**src/rtl/ppu_obj_pkg.sv**
```systemverilog
// Shared object-pipeline definitions: OAM scan constants, the sprite store
// record and the mode-2 scan sequencer states.
package ppu_obj_pkg;

    localparam int OAM_ENTRIES = 40;
    localparam int MAX_SPRITES = 10;
    localparam int Y_OFFSET    = 16;

    typedef struct packed {
        logic [5:0] idx;
        logic [3:0] line;
        logic [7:0] x;
    } obj_store_entry_t;

    typedef enum logic [1:0] {
        IDLE,
        ADDR,
        CMP,
        DONE
    } scan_state_t;

endpackage

```
**src/rtl/sprite_y_match.sv**
```systemverilog
// Vertical sprite hit test: is the current line inside this sprite's rows,
// and which row of the sprite does it fall on.
module sprite_y_match
    import ppu_obj_pkg::*;
(
    input  logic [7:0] ly,
    input  logic [7:0] oam_y,
    input  logic       obj_size,
    output logic       hit,
    output logic [3:0] line
);

    logic [8:0] d;
    logic [8:0] height;

    // Ninth bit keeps ly=255 / oam_y=0 (d=271) distinct from a small positive row.
    assign d      = {1'b0, ly} + 9'(Y_OFFSET) - {1'b0, oam_y};
    assign height = obj_size ? 9'd16 : 9'd8;
    assign hit    = !d[8] && (d < height);
    assign line   = d[3:0];

endmodule

```
**src/rtl/oam_scan_writer.sv**
```systemverilog
// Mode-2 OAM scan sequencer: walks all 40 OAM entries once per line and
// writes the first ten Y-hits into the sprite store.
module oam_scan_writer
    import ppu_obj_pkg::*;
(
    input  logic       clk,
    input  logic       reset,
    input  logic       scan_start,
    input  logic [7:0] ly,
    input  logic       obj_size,
    output logic [5:0] oam_index,
    output logic       oam_rd,
    input  logic [7:0] oam_y,
    input  logic [7:0] oam_x,
    output logic       store_wr,
    output logic [3:0] store_slot,
    output logic [5:0] store_idx,
    output logic [3:0] store_line,
    output logic [7:0] store_x,
    output logic [3:0] sprite_count,
    output logic       scan_busy,
    output logic       scan_done
);

    scan_state_t      state, state_next;
    logic [7:0]       ly_l;
    logic             obj_size_l;
    logic [5:0]       entry_cnt;
    logic             last_entry;
    logic             hit;
    logic [3:0]       match_line;
    obj_store_entry_t store_q;

    sprite_y_match u_y_match (
        .ly       (ly_l),
        .oam_y    (oam_y),
        .obj_size (obj_size_l),
        .hit      (hit),
        .line     (match_line)
    );

    assign last_entry = (entry_cnt == 6'(OAM_ENTRIES - 1));

    // NOTE: sequential state uses non-blocking (<=) so every flop samples
    // the pre-edge values; blocking here would create order-dependent races.
    always_ff @(posedge clk) begin
        if (reset) state <= IDLE;
        else       state <= state_next;
    end

    // NOTE: state_next gets a default before the case so no path leaves it
    // unassigned, which would otherwise infer a latch.
    always_comb begin
        state_next = state;
        unique case (state)
            IDLE: if (scan_start) state_next = ADDR;
            ADDR: state_next = scan_start ? ADDR : CMP;
            CMP: begin
                if (scan_start)      state_next = ADDR;
                else if (last_entry) state_next = DONE;
                else                 state_next = ADDR;
            end
            DONE: state_next = scan_start ? ADDR : IDLE;
            default: state_next = IDLE;
        endcase
    end

    always_comb begin
        oam_rd    = (state == ADDR);
        oam_index = oam_rd ? entry_cnt : 6'd0;
        scan_busy = (state == ADDR) || (state == CMP);
        scan_done = (state == DONE);
    end

    // A restart during CMP takes priority, which drops that entry's strobe.
    always_ff @(posedge clk) begin
        if (reset) begin
            ly_l         <= '0;
            obj_size_l   <= 1'b0;
            entry_cnt    <= '0;
            sprite_count <= '0;
            store_wr     <= 1'b0;
            store_slot   <= '0;
            store_q      <= '0;
        end else begin
            store_wr <= 1'b0;
            if (scan_start) begin
                ly_l         <= ly;
                obj_size_l   <= obj_size;
                entry_cnt    <= '0;
                sprite_count <= '0;
            end else if (state == CMP) begin
                if (!last_entry) entry_cnt <= entry_cnt + 6'd1;
                if (hit && (sprite_count < 4'(MAX_SPRITES))) begin
                    store_wr     <= 1'b1;
                    store_slot   <= sprite_count;
                    store_q      <= '{idx: entry_cnt, line: match_line, x: oam_x};
                    sprite_count <= sprite_count + 4'd1;
                end
            end
        end
    end

    assign store_idx  = store_q.idx;
    assign store_line = store_q.line;
    assign store_x    = store_q.x;

endmodule

```
**config.mk**
```make
export PLATFORM = asap7
export DESIGN_NAME = oam_scan_writer
export DESIGN_NICKNAME = d
export VERILOG_FILES = /design/src/rtl/ppu_obj_pkg.sv /design/src/rtl/sprite_y_match.sv /design/src/rtl/oam_scan_writer.sv
export SDC_FILE = /design/constraint.sdc
export NUM_CORES = 1
export LEC_CHECK = 0
export ABC_AREA = 1
export BUFFER_PORTS_ARGS = -buffer_cell BUFx2_ASAP7_75t_R
export CORE_ASPECT_RATIO = 0.6
export CORE_MARGIN = 1
export CORE_UTILIZATION = 30
export CORNER = BC
export CTS_CLUSTER_DIAMETER = 15
export DETAILED_ROUTE_END_ITERATION = 7
export GPL_TIMING_DRIVEN = 0
export SLEW_MARGIN = 20
export SYNTH_ARGS = -nofsm -noshare
export SYNTH_HDL_FRONTEND = slang
export SYNTH_SLANG_ARGS = --single-unit
```
**constraint.sdc**
```tcl
# times in ps, capacitances in fF
create_clock -name clk -period 380 [get_ports clk]
set_input_delay 0 -clock clk [delete_from_list [all_inputs] [get_ports clk]]
set_output_delay 0 -clock clk [all_outputs]
set_load 5 [all_outputs]
```
# == After elaboration in Yosys (flattened, before gate mapping) ==
# Index checks and enable logic that the tools add are counted.
# totals
regBits,44
out_inout_bits,36
word_cells,43
# op_classes
addsub,4
n_lt_le_gt_ge,2
n_eq_ne,5
mux,9
bitwise,3
n_reduce_logical,10
# ops
op,count
adder 8 x 5 -> 9 bit (second input constant),1
less-than comparator 9 bit,1
subtractor 9 x 8 -> 9 bit,1
two-way mux 2 bit,4
case mux 2 bit (4 select lines),1
adder 6 x 1 -> 6 bit (second input constant),1
== test 6 bit (second input constant),1
two-way mux 6 bit,1
two-way mux 5 bit,1
adder 4 x 1 -> 4 bit (second input constant),1
== test 2 bit (second input constant),2
less-than comparator 4 bit (second input constant),1
AND reduction 2 bit,2
NOT 1 bit,3
AND reduction 3 bit,1
OR reduction 3 bit,1
== test 2 x 1 -> 1 bit (second input constant),1
logical AND 1 bit,2
zero test 2 bit,1
two-way mux 1 bit,2
inequality test 2 bit (second input constant),1
OR reduction 2 bit,1
zero test 1 bit,1
logical OR 1 bit,1

# == Depth between registers and ports, before layout ==
# Gate-level depths: netlist of run 1.
# depth
ltp_word,6
mapped_depth,15

# == Cells and area by module ==
# A second synthesis of run 1 with hierarchy kept.
# hier_totals
hier_cells,347
hier_area_um2,42.603
# modules_own_cells
mod,n_inst,cells_per_inst,area_each_um2
oam_scan_writer,1,257,33.417
sprite_y_match,1,90,9.185

# == Worst setup path before layout of run 1 ==
# OpenSTA, ideal clock, no wires.
# synth_path
path_kind,register -> register
from,register ly_l[4]
to,register store_q (netlist bit store_idx[1])
arrival_ps,284.3
t_required_ps,364.6
setup_slack_ps,80.4
path_stages_with_launch,12
path_buffers,1
period_less_slack_ps,299.6
path_cell_list,DFFHQNx1 > NAND2x1 > FAx1 > INVx1 > AOI21x1 > AOI21x1 > XOR2x2 > INVx1 > NAND3x1 > BUFx3 > OAI21x1 > NOR2x2
# synth_via
elab_chain_cells,6
word_cells_on_any_way,7
# synth_lines
element,line_no,text
from (decl),oam_scan_writer.sv:26,logic [7:0] ly_l;
from (signal assigned),oam_scan_writer.sv:88,ly_l <= ly;
adder 8 x 5 -> 9 bit (*),sprite_y_match.sv:17,"assign d = {1'b0, ly} + 9'(Y_OFFSET) - {1'b0, oam_y};"
subtractor 9 x 8 -> 9 bit (*),sprite_y_match.sv:17,
less-than comparator 9 bit or zero test 1 bit (tied branches),sprite_y_match.sv:19,assign hit = !d[8] && (d < height);
logical AND 1 bit (*),sprite_y_match.sv:19,
logical AND 1 bit (*),oam_scan_writer.sv:94,if (hit && (sprite_count < 4'(MAX_SPRITES))) begin
AND reduction 3 bit (no line) (*),--,
to (signal assigned),oam_scan_writer.sv:97,"store_q <= '{idx: entry_cnt, line: match_line, x: oam_x};"
to (decl),oam_scan_writer.sv:32,obj_store_entry_t store_q;
# Mark *: on every way between the ends. The rest lies on a longest branch, timed or not.
# A chain may end at the register's enable or synchronous reset.

# == Final worst setup path of run 1 ==
# layout_path
from,register ly_l[4]
to,register store_q (netlist bit store_x[5])
# The elaborated chain is that of the path after synthesis.

==> results.cfg, run 1 <==
[power_and_ir_drop]
finalPower_mw = 0.379
power_switching_mw = 0.111
power.density_nw_per_um2 = 7650
peakVddDrop_v = 0.00222
power.static_leakage_nw = 30.6
clock_power_share_pct = 26.7
p_int_mw = 0.267
combPwrFrac_pct = 25.8
swShare_pct = 29.4
pwr-share-seq_pct = 47.5

[global_route]
grt-ovfl-total = 0
grt_max_degree = 13
grt_pass1_vias = 2781
grtUsageTotal_pct = 5.57
grt_pass1_wl_um = 1260

[placed_design]
gp_congestion = 0.517
place_ws_ps = 58.1
io_buffers = 62
dpl.hpwl_um = 611
place_area_um2 = 44.7

[routing]
wl_m4_um = 61
drt_wl_total_um = 775
vias_per_cell = 5.65
wl_m3_um = 302
drt_iter0_markers = 33
drc_errors = 0
antenna_left = 0
m2Wirelength_um = 386
num_vias = 2872
wire_per_inst_um = 1.53
drt_first_pass_iters = 3

[timing]
tns_ps = 0
setup_viol = 0
fin_crit_ps = 329
slew_violations = 0
fin_skew_ps = 2.32
tightest_slew_ps = 74.2
fin_ws_ps = 50.7
hold_viol = 0
fin_hold_ws_ps = 1.95
rsz0062_at_grt = false
period_share_pct = 86.6
slew_headroom_pct = 76.8
fmax_ghz = 3.04

[cts]
insertion_delay_ps = 42
cts_buffer_depth = 2
cts_sinks = 44
numCtsBuffers = 5
cts_tree = built
post-cts-setup-buffers = 0
htreeDepth = 2
clk_pin_slew_ps = 19
cts_root_buf = BUFx4
cts_repair_resize_count = 0
hold_buffers = 55

[worst_setup_path]
required_ps = 416
cp_max_fo = 10
cp_slowest_stage_delay_ps = 67
arrival_ps = 365
critPathSlowestCell = FAx1
end_kind = register
start_kind = register
crit_path_cell_trace = NAND2x1, FAx1, INVx1, AOI21x1, AOI21x1, XOR2x2, INVx1, NAND3x1, BUFx3, OAI21x1, BUFx2, NOR2x1
crit_type = reg2reg

[synthesis]
syn_area_um2 = 38.3
synth_cell_type_count = 25
syn_inst = 320
yosysTopAreaCellShare_pct = 33.5
synth-seq-cells = 44
yosysSeqAreaShare_pct = 33.5
synth.yosys.warnings = 1
synth.net_count = 350
synthTopCellsByArea = DFFHQNx1, NOR2x1, OAI21x1, NAND2x1, INVx1
syn-mean-instance-area_um2 = 0.120
yosys.area.top_type = DFFHQNx1

[die]
io_pins = 64
coreArea_um2 = 126
fp.dieH_um = 10.8
initial_core_util_pct = 30.5
die_w_um = 16.6
dieArea_um2 = 178
row_count = 32

[finish]
antenna_cells = 0
area_growth_pct = 29.1
nets = 474
final_area_um2 = 49.5
drive_gt1_share_pct = 41.7

[min_path]
min-delay-path-class = in2reg

[status]
status = completed

[flow_run]
drv_cap = 0
-- critical path, delay by kind of cell, from the launching register on --
family	cells	cell delay (ps)
flip-flops	1	50
AO/OA/AOI/OAI	3	33
adder cells (fa/ha/maj)	1	67
AND/OR/NAND/NOR	3	56
buffers and inverters	4	83
XOR/XNOR	1	27
-- metrics by stage --
step           std cells  utilization [%]
2_1_floorplan        320                -
3_3_place_gp         446             35.6
6_report             508             39.4
4_1_cts              508             39.4
5_1_grt              508             39.4
3_5_place_dp         446             35.6
-- cell type report --
| type | instances | area (um2) |
|---|---|---|
| Sequential cell | 44 | 12.8 |
| Buffer | 10 | 0.919 |
| Inverter | 58 | 2.57 |
| Timing Repair Buffer | 117 | 8.53 |
| Fill cell | 658 | 76.0 |
| Multi-Input combinational cell | 208 | 22.0 |
| Clock buffer | 7 | 0.744 |
| Tap cell | 64 | 1.87 |
-- worst paths after layout --
| kind | slack, ps | start | cells past startpoint | end |
|---|---|---|---|---|
| setup reg to reg | 51 | ly_l[4] | 12 | store_x[5] |
| hold / removal | 2 | oam_y[0] | 5 | store_line[0] |
| setup / recovery | 51 | ly_l[4] | 12 | store_x[5] |
| hold reg to reg | 40 | sprite_count[3] | 1 | sprite_count[3] |
-- sequential cells by signal, indices dropped and copies added (netlist names) --
signal and flops:
entry_cnt 6, ly_l 8, obj_size_l 1, sprite_count 4
state 2, store_idx 6, store_line 4, store_slot 4
store_wr 1, store_x 8
-- power by group through the flow --
stage	clock [mW]	sequential, mW	combinational (mW)
CTS	0.104	0.180	0.0985
detailed placement	0	0.186	0.0857
floorplan	0	0.186	0.0718
global route	0.109	0.180	0.103
finish	0.101	0.180	0.0978
global placement	0	0.186	0.0851
-- logic make-up (layout without fill, tap and decap cells) --
group | after synthesis | in the layout | share of synthesized area [%]
AND/OR/NAND/NOR | 125 | 125 | 30.8
AO/OA/AOI/OAI | 67 | 67 | 19.7
flip-flops | 44 | 44 | 33.5
XOR/XNOR | 14 | 14 | 5.86
adder cells (fa/ha/maj) | 2 | 2 | 1.07
buffers and inverters | 68 | 192 | 9.09
-- routing by layer --
layer / vias to the layer above / GRT usage [%] / share of wire [%]
M3: 118 / 9.31 / 39
M1: 1227 / - / -
M6: 0 / 0 / 0
M4: 32 / 2.39 / 7.9
M2: 1495 / 14.2 / 50
M7: - / 0 / 0
M5: 0 / 1.30 / 3.1
-- cell usage after synthesis, drive strengths merged --
cell / number
DFFHQN: 44
OA211: 8
FA: 2
BUF: 10
AO21: 3
AOI21: 16
OA21: 12
INV: 58
AND2: 7
NOR2: 69
AND3: 12
NAND3: 3
OAI21: 28
XNOR2: 4
OR4: 1
NOR3: 2
NAND2: 30
OR2: 1
XOR2: 10
-- cells in the final DEF, fill, tap and decap left out --
| master | count |
|---|---|
| OR2x2 | 1 |
| OA211x2 | 8 |
| XOR2x2 | 10 |
| OAI21x1 | 28 |
| DFFHQNx1 | 44 |
| INVx2 | 2 |
| BUFx2 | 122 |
| INVx1 | 56 |
| OA21x2 | 12 |
| OR4x1 | 1 |
| AOI21x1 | 16 |
| NOR3x1 | 2 |
| NAND3x2 | 1 |
| NAND3x1 | 2 |
| AND2x2 | 7 |
| NAND2x1 | 29 |
| BUFx4 | 5 |
| BUFx4f | 2 |
| NOR2x2 | 5 |
| XNOR2x2 | 4 |
| AND3x1 | 12 |
| BUFx3 | 3 |
| FAx1 | 2 |
| NAND2x2 | 1 |
| BUFx6f | 2 |
| AO21x1 | 3 |
| NOR2x1 | 64 |
Note: power is estimated with default switching activity, not from simulation.
==> run 2: changes to the inputs <==
--- a/config.mk
+++ b/config.mk
@@ -7,7 +7,6 @@
 export LEC_CHECK = 0
 export ABC_AREA = 1
 export BUFFER_PORTS_ARGS = -buffer_cell BUFx2_ASAP7_75t_R
-export CORE_ASPECT_RATIO = 0.6
 export CORE_MARGIN = 1
 export CORE_UTILIZATION = 30
 export CORNER = BC
==> results.cfg, run 2 (synthesized netlist as in run 1, its figures left out) <==
[routing]
m2Wirelength_um = 337
wl_m4_um = 58
vias_per_cell = 5.50
wire_per_inst_um = 1.48
drt_wl_total_um = 782
antenna_left = 0
drt_iter0_markers = 28
drt_first_pass_iters = 3
num_vias = 2897
top_layer = M5
wl_m3_um = 355
drc_errors = 0

[timing]
fmax_ghz = 2.99
slew_headroom_pct = 76.9
fin_crit_ps = 334
fin_skew_ps = 3.33
rsz0062_at_grt = false
setup_viol = 0
tightest_slew_ps = 74.0
slew_violations = 0
period_share_pct = 87.9
fin_hold_ws_ps = 0.365
tns_ps = 0
hold_viol = 0

[flow_run]
drv_cap = 0

[worst_setup_path]
start_kind = register
ff2ff_setup_slack_ps = 46
arrival_ps = 370
cp_max_fo = 10
cp_top_family = buffers and inverters
r2r-start = ly_l[4]
crit_type = reg2reg
path_buf_inv = 4
required_ps = 416
reg2reg_depth = 12
r2r-end = store_x[7]
crit_path_cell_trace = NAND2x1, FAx1, INVx1, AOI21x1, AOI21x1, XOR2x2, INVx1, NAND3x1, BUFx3, OAI21x1, BUFx2, NOR2x1
cp_slowest_stage_delay_ps = 67
critPathSlowestCell = FAx1
end_kind = register

[cts]
numCtsBuffers = 5
cts_repair_resize_count = 0
cts_root_buf = BUFx4
post-cts-setup-buffers = 0
cts_tree = built
cts_sinks = 44
clk_pin_slew_ps = 21
cts_buffer_depth = 2
insertion_delay_ps = 44
htreeDepth = 2

[placed_design]
gp_congestion = 0.514
dp.cells = 464
io_buffers = 62
place_area_um2 = 45.2
dpl.hpwl_um = 593

[finish]
nets = 474
final_common_cell = BUFx2
drive_gt1_share_pct = 41.8
final_cell_mix = BUFx2, NOR2x1, INVx1, DFFHQNx1, NAND2x1
fin_cells = 527
area_growth_pct = 30.6
final_area_um2 = 50.1
antenna_cells = 0

[min_path]
holdCritStartpoint = oam_y[0]
worst_hold_path.num_cells = 5
holdPathEnd = store_line[0]
min-delay-path-class = in2reg

[die]
io_pins = 64
row_count = 41
initial_core_util_pct = 30.8
coreArea_um2 = 124
fp.dieH_um = 13.3
die_w_um = 13.3
dieArea_um2 = 177

[power_and_ir_drop]
power_switching_mw = 0.117
finalPower_mw = 0.385
pwr-share-seq_pct = 46.6
combPwrFrac_pct = 25.4
clock_power_share_pct = 28.0
swShare_pct = 30.4
p_int_mw = 0.268
peakVddDrop_v = 0.00355
power.static_leakage_nw = 30.6
power.density_nw_per_um2 = 7690

[global_route]
grtUsageTotal_pct = 5.68
grt-ovfl-total = 0
grt_pass1_vias = 2899
grt_max_degree = 14
grt_pass1_wl_um = 1310

[status]
status = completed
[run 2: metal layers]
layer  vias to the layer above  global-route usage [%]
M1                        1228                       -
M2                        1508                    13.2
M3                         121                    10.7
M4                          40                    2.33
M5                           0                    1.69
M6                           0                       0
M7                           -                       0
[run 2: cell type report]
type | instances | area, um2
clock buffers | 7 | 0.744
well taps | 82 | 2.39
multi-input cells | 208 | 22.0
plain buffers | 10 | 0.919
inverters | 58 | 2.57
clock inverters | 1 | 0.0729
fillers | 657 | 74.3
flip-flops and latches | 44 | 12.8
repair buffers | 117 | 8.53
[run 2: worst max path at each step]
stage                        from      endpoint  cells past startpoint
final                     ly_l[4]    store_x[7]                     12
after global routing      ly_l[4]    store_x[7]                     12
after CTS                 ly_l[4]    store_x[6]                     12
after detailed placement  ly_l[4]  store_idx[1]                     11
after global placement    ly_l[4]  store_idx[1]                     11
after floorplan           ly_l[4]  store_idx[1]                     11
[run 2: power by group through the flow]
| stage | clock (mW) | sequential, mW | combinational [mW] |
|---|---|---|---|
| 5_1_grt | 0.114 | 0.180 | 0.103 |
| 3_5_place_dp | 0 | 0.186 | 0.0856 |
| 4_1_cts | 0.109 | 0.180 | 0.0983 |
| 6_report | 0.108 | 0.179 | 0.0976 |
| 2_1_floorplan | 0 | 0.186 | 0.0718 |
| 3_3_place_gp | 0 | 0.186 | 0.0848 |
[run 2: stage by stage]
stage                     setup slack (ps)  util [%]
after global routing                  32.2      40.3
after floorplan                       80.4         -
after global placement                58.1      36.4
after detailed placement              55.2      36.4
after CTS                             47.2      40.3
final                                 45.9      40.3
[run 2: worst min-delay path: stages]
cell     delay [ps]
BUFx2            10
BUFx2            13
XNOR2x2          18
OAI21x1           8
NOR2x1            7
[run 2: repair_timing]
| action | 4_1_cts | 5_1_grt |
|---|---|---|
| setup endpoints to repair | 0 | 0 |
| hold buffers | 55 | 0 |
| hold endpoints to repair | 26 | 0 |
